### src/rtl/regfile_pkg.sv
// Shared constants for the MIPS general-purpose register file.
// Default geometry and architecturally named register indices.
package regfile_pkg;

   localparam int unsigned DEFAULT_WIDTH  = 32;
   localparam int unsigned DEFAULT_ADDR_W = 5;

   localparam int unsigned REG_ZERO = 0;
   localparam int unsigned REG_SP   = 29;
   localparam int unsigned REG_RA   = 31;

endpackage

### src/rtl/regfile_reg_word.sv
// One register word: WIDTH flip-flops with synchronous reset and load enable.
module reg_word #(
   parameter int unsigned WIDTH = 32
) (
   input  logic             clk,
   input  logic             reset,
   input  logic             en,
   input  logic [WIDTH-1:0] d,
   output logic [WIDTH-1:0] q
);

   logic [WIDTH-1:0] word_d;
   logic [WIDTH-1:0] word_q;

   always_comb begin
      word_d = word_q;
      if (reset) begin
         word_d = '0;
      end else if (en) begin
         word_d = d;
      end
   end

   always_ff @(posedge clk) begin
      word_q <= word_d;
   end

   assign q = word_q;

endmodule

### src/rtl/regfile.sv
// MIPS register file: 32x32, two combinational read ports, one clocked write port.
// Register 0 has no storage and always reads zero.
module regfile
   import regfile_pkg::*;
#(
   parameter int unsigned WIDTH  = DEFAULT_WIDTH,
   parameter int unsigned DEPTH  = 32,
   parameter int unsigned ADDR_W = DEFAULT_ADDR_W,
   parameter int unsigned BYPASS = 1
) (
   input  logic              clk,
   input  logic              reset,
   input  logic              we,
   input  logic [ADDR_W-1:0] waddr,
   input  logic [WIDTH-1:0]  wdata,
   input  logic [ADDR_W-1:0] raddr1,
   input  logic [ADDR_W-1:0] raddr2,
   output logic [WIDTH-1:0]  rdata1,
   output logic [WIDTH-1:0]  rdata2
);

   logic [DEPTH-1:1]            wen;
   logic [DEPTH-1:0][WIDTH-1:0] words;
   logic [WIDTH-1:0]            stored1;
   logic [WIDTH-1:0]            stored2;
   logic                        fwd1;
   logic                        fwd2;

   // Reset blocks the write so a same-edge write cannot survive the clear.
   always_comb begin
      wen = '0;
      for (int unsigned i = 1; i < DEPTH; i++) begin
         wen[i] = we && !reset && (waddr == ADDR_W'(i));
      end
   end

   for (genvar i = 0; i < DEPTH; i++) begin : g_word
      if (i == REG_ZERO) begin : g_zero
         assign words[i] = '0;
      end else begin : g_store
         reg_word #(
            .WIDTH (WIDTH)
         ) u_word (
            .clk   (clk),
            .reset (reset),
            .en    (wen[i]),
            .d     (wdata),
            .q     (words[i])
         );
      end
   end

   assign stored1 = words[raddr1];
   assign stored2 = words[raddr2];

   assign fwd1 = (BYPASS != 0) && !reset && we && (waddr == raddr1);
   assign fwd2 = (BYPASS != 0) && !reset && we && (waddr == raddr2);

   always_comb begin
      rdata1 = stored1;
      if (raddr1 == ADDR_W'(REG_ZERO)) begin
         rdata1 = '0;
      end else if (fwd1) begin
         rdata1 = wdata;
      end
   end

   always_comb begin
      rdata2 = stored2;
      if (raddr2 == ADDR_W'(REG_ZERO)) begin
         rdata2 = '0;
      end else if (fwd2) begin
         rdata2 = wdata;
      end
   end

endmodule

### config.mk
export PLATFORM = ihp-sg13g2
export DESIGN_NAME = regfile
export DESIGN_NICKNAME = d
export VERILOG_FILES = /design/src/rtl/regfile_pkg.sv /design/src/rtl/regfile_reg_word.sv /design/src/rtl/regfile.sv
export SDC_FILE = /design/constraint.sdc
export NUM_CORES = 2
export LEC_CHECK = 0
export BUFFER_PORTS_ARGS = -buffer_cell sg13g2_buf_2
export CORE_ASPECT_RATIO = 0.6
export CORE_MARGIN = 20
export CORE_UTILIZATION = 58
export CTS_CLUSTER_SIZE = 8
export DETAILED_ROUTE_END_ITERATION = 12
export PLACE_DENSITY_LB_ADDON = 0.1
export RECOVER_POWER = 50
export SYNTH_ARGS = -nofsm -noshare
export SYNTH_HDL_FRONTEND = slang
export SYNTH_HIERARCHICAL = 1
export SYNTH_SLANG_ARGS = --single-unit
### constraint.sdc
create_clock -name clk -period 1.5 [get_ports clk]
set_clock_uncertainty 0.2 [all_clocks]
set_input_delay 0.15 -clock clk [delete_from_list [all_inputs] [get_ports clk]]
set_output_delay 0.15 -clock clk [all_outputs]
set_load 0.03 [all_outputs]
==> qor.txt <==
Worst setup SP type: flip-flop
Slowest-stage cell, CP: o21ai_1
Initial antenna violation count: 0
PnR worst setup slack: -0.704 ns
Clock root buffer: buf_16
I/O pins: 114
Failing checks: max-fanout violations, negative setup slack
Die width: 627 um
Max-cap violations: 0
Cell mode on critical path: mux2_1
Share of the synthesized area in the top cell type: 0.406
Number of global-route vias before repair: 55098
Synth cell types: 39
Vias/cell: 6.48
Final setup violation count: 466
Fillcell total: 8853
Worst hold path depth: 2
Critical path data arrival time: 1.85 ns
Crit. End Element: output pin
Sequence of cells on the critical path: mux2_1, mux4_1, mux2_1, a22oi_1, o21ai_1, buf_8, buf_16
Tcrit/Tclk final: 1.47
DRC: 0
Worst r2r dst: g_word[31].g_store.u_word/q[23]
DR vias: 54795
Post-synthesis share of cell area spent on xor and xnor gates: 0.00121
Post-DP HPWL: 255 mm
Compound-gate portion of the synthesized area: 0.137
PwrDens: 465 mW/mm^2
Well tap count: 0
Synth Register Bits: 992
Maximum clock rate: 454 MHz
Total GRT Usage: 0.169
Max-fanout violation count: 1
RR Startpoint: g_word[31].g_store.u_word/q[23]
FF-to-FF path depth: 13
DRT antenna net count: 0
Setup CP Type: reg -> out
Final WL: 331 mm
Hold Path Class: reg -> reg
Drt pass-1 iters: 5
Largest family of logic cells by synthesized area: simple AND/OR/NAND/NOR gates
Fin util: 0.721
Avg Inst Size Synth: 19.8 sq um
Synth top area cells: dfrbpq_1 (41%), mux4_1 (14%), a21oi_2 (11%)
Relative slew slack: 0.779
Num rows: 92
Simple-gate share of the synthesized area: 0.177
Sink Count: 992
Static Leak: 4740 nW
Top-count cell post-synth: nand2_1
VDD IR max: 31.6 mV
Mux share of post-synthesis cell area: 0.170
CTS tree: done
Min cycle time layout: 2.20 ns
First-pass GRT wire length: 471 mm
Worst Max-Slew Pin Slew: 0.555 ns
Required time worst endpoint: 1.15 ns
Slowest stage delay, CP: 0.45 ns
IO buf count: 113
Register area share after synthesis: 0.406
Share of layout cells above drive strength 1: 0.278
Die ar.: 0.246 sq mm
Skew-Pair Late Insertion Delay: 0.43 ns
Largest register FFs: 992
CORE AREA: 0.204 sq mm
Reg2Reg Setup Slack: 0.12 ns
Layout area overhead: 22.6%
Synthesized netlist cell count: 6045
Maximum fanout along the worst path: 3
RSZ-0062 raised after global routing: yes
H-tree depth: 5
Top cell type by total area after synthesis: dfrbpq_1
Worst-path clk slew: 0.03 ns
Initial Utilization: 0.588
Setup TNS: -46.59 ns
GRT overflow: 0
Initial DRC Count: 3607
Pin count of the biggest net entering global routing: 17
Post-synthesis cell area: 0.120 sq mm
N_diodes: 0
Most used flip-flop cell after synthesis: dfrbpq_1
Total CTS buffers: 173
Gpl congestion: 0.535
CTS Buffer Depth: 4
Max Slew Vio Count: 0
Commonest cells post-synth: nand2_1 (1086), nand2b_1 (1041), dfrbpq_1 (992), a21oi_2 (868), mux4_1 (448)
Status: finished, violations left
Nets: 8509
Vert. Die Dim: 392 um
Yosys warns: 34
Fin. Hold Viols: 0
Hold endpoint: g_word[3].g_store.u_word/q[1]
Routed WL per cell: 39.2 um
Hold path start: g_word[3].g_store.u_word/q[1]
-- kinds of logic (layout without fill, tap and decap cells) --
family,Yosys count,after routing
other,31,992
buffers and inverters,612,2067
DFF,992,992
muxes,627,627
xor gates and xnor gates,10,10
and+or+nand+nor,2541,2541
AOI/OAI and AO/OA,1232,1232
-- layout make-up --
cell class | instances | area [sq um] | area share
Inverter | 19 | 116 | 0.000790
Sequential cell | 992 | 49200 | 0.335
Multi-Input combinational cell | 4410 | 58400 | 0.397
Timing Repair Buffer | 1871 | 24000 | 0.164
Tie cell | 992 | 7200 | 0.0490
Clock buffer | 177 | 8030 | 0.0546
-- metal layers --
metal | share of wire | track usage | wire (um)
Metal2 | 0.45 | 0.365 | 148000
Metal5 | 0.0025 | 0.00130 | 824
Metal3 | 0.50 | 0.305 | 165000
Metal4 | 0.052 | 0.00831 | 17300
-- worst max-delay path: cells and delay by family, from the launching register on --
family                 cells  cell delay [ns]
DFF                        1             0.21
muxes                      3             0.44
buffers and inverters      2             0.28
AOI/OAI and AO/OA          2             0.51
-- timing repair --
action	in CTS	in global routing
endpoints found under the hold margin	657	0
setup buffers	142	35
hold buffers	36	0
pin swaps	124	87
gates resized for setup	555	155
endpoints found under the setup margin	64	66
-- cell usage in the layout, fill, tap and decap left out, types with 6 or more instances in the layout --
cell | Yosys | layout
a21o_1 | 10 | 6
a21oi_1 | 170 | 198
a21oi_2 | 868 | 840
a221oi_1 | 66 | 66
a22oi_1 | 50 | 50
and2_1 | 18 | 15
and3_1 | 8 | 8
buf_1 | 37 | 936
buf_16 | 131 | 261
buf_2 | 165 | 371
buf_4 | 104 | 109
buf_8 | 156 | 335
dfrbpq_1 | 992 | 664
dfrbpq_2 | 0 | 328
dlygate4sd3_1 | 0 | 36
inv_1 | 14 | 14
mux2_1 | 179 | 178
mux4_1 | 448 | 448
nand2_1 | 1086 | 1075
nand2_2 | 2 | 13
nand2b_1 | 1041 | 1040
nand3_1 | 79 | 79
nand4_1 | 15 | 15
nor2_1 | 100 | 87
nor2_2 | 2 | 15
nor2b_1 | 23 | 18
nor2b_2 | 2 | 7
nor3_1 | 107 | 74
nor3_2 | 3 | 36
nor4_1 | 23 | 7
nor4_2 | 4 | 20
o21ai_1 | 68 | 68
or2_1 | 12 | 12
or4_1 | 10 | 10
tiehi | 31 | 992
xor2_1 | 10 | 10
-- worst max-delay path by stage --
stage	start	end	depth (start not counted)
after floorplan	raddr2[1]	rdata2[14]	8
after global placement	raddr1[2]	rdata1[11]	11
after detailed placement	raddr2[1]	rdata2[7]	10
after CTS	g_word[23].g_store.u_word/q[11]	rdata1[11]	7
after global routing	g_word[23].g_store.u_word/q[11]	rdata1[11]	7
final	g_word[3].g_store.u_word/q[11]	rdata1[11]	7
-- through the flow --
stage	cells	hold WS, ns	area (sq um)	power, mW	setup WS (ns)
floorplan	7006	0.0518	127000	39.8	-0.0811
global placement	8106	0.102	136000	41.8	-0.856
detailed placement	8110	0.107	136000	41.9	-0.990
CTS	8455	0.00782	148000	68.0	-0.765
global route	8461	0.0348	147000	69.5	-0.840
finish	8461	0.117	147000	68.3	-0.704
-- power breakdown --
group | internal (mW) | switching (mW) | total, mW
sequential | 36.0 | 0.0556 | 36.1
clock | 17.2 | 9.02 | 26.2
combinational | 2.94 | 3.11 | 6.05
Power figures use the tool's default switching activity.
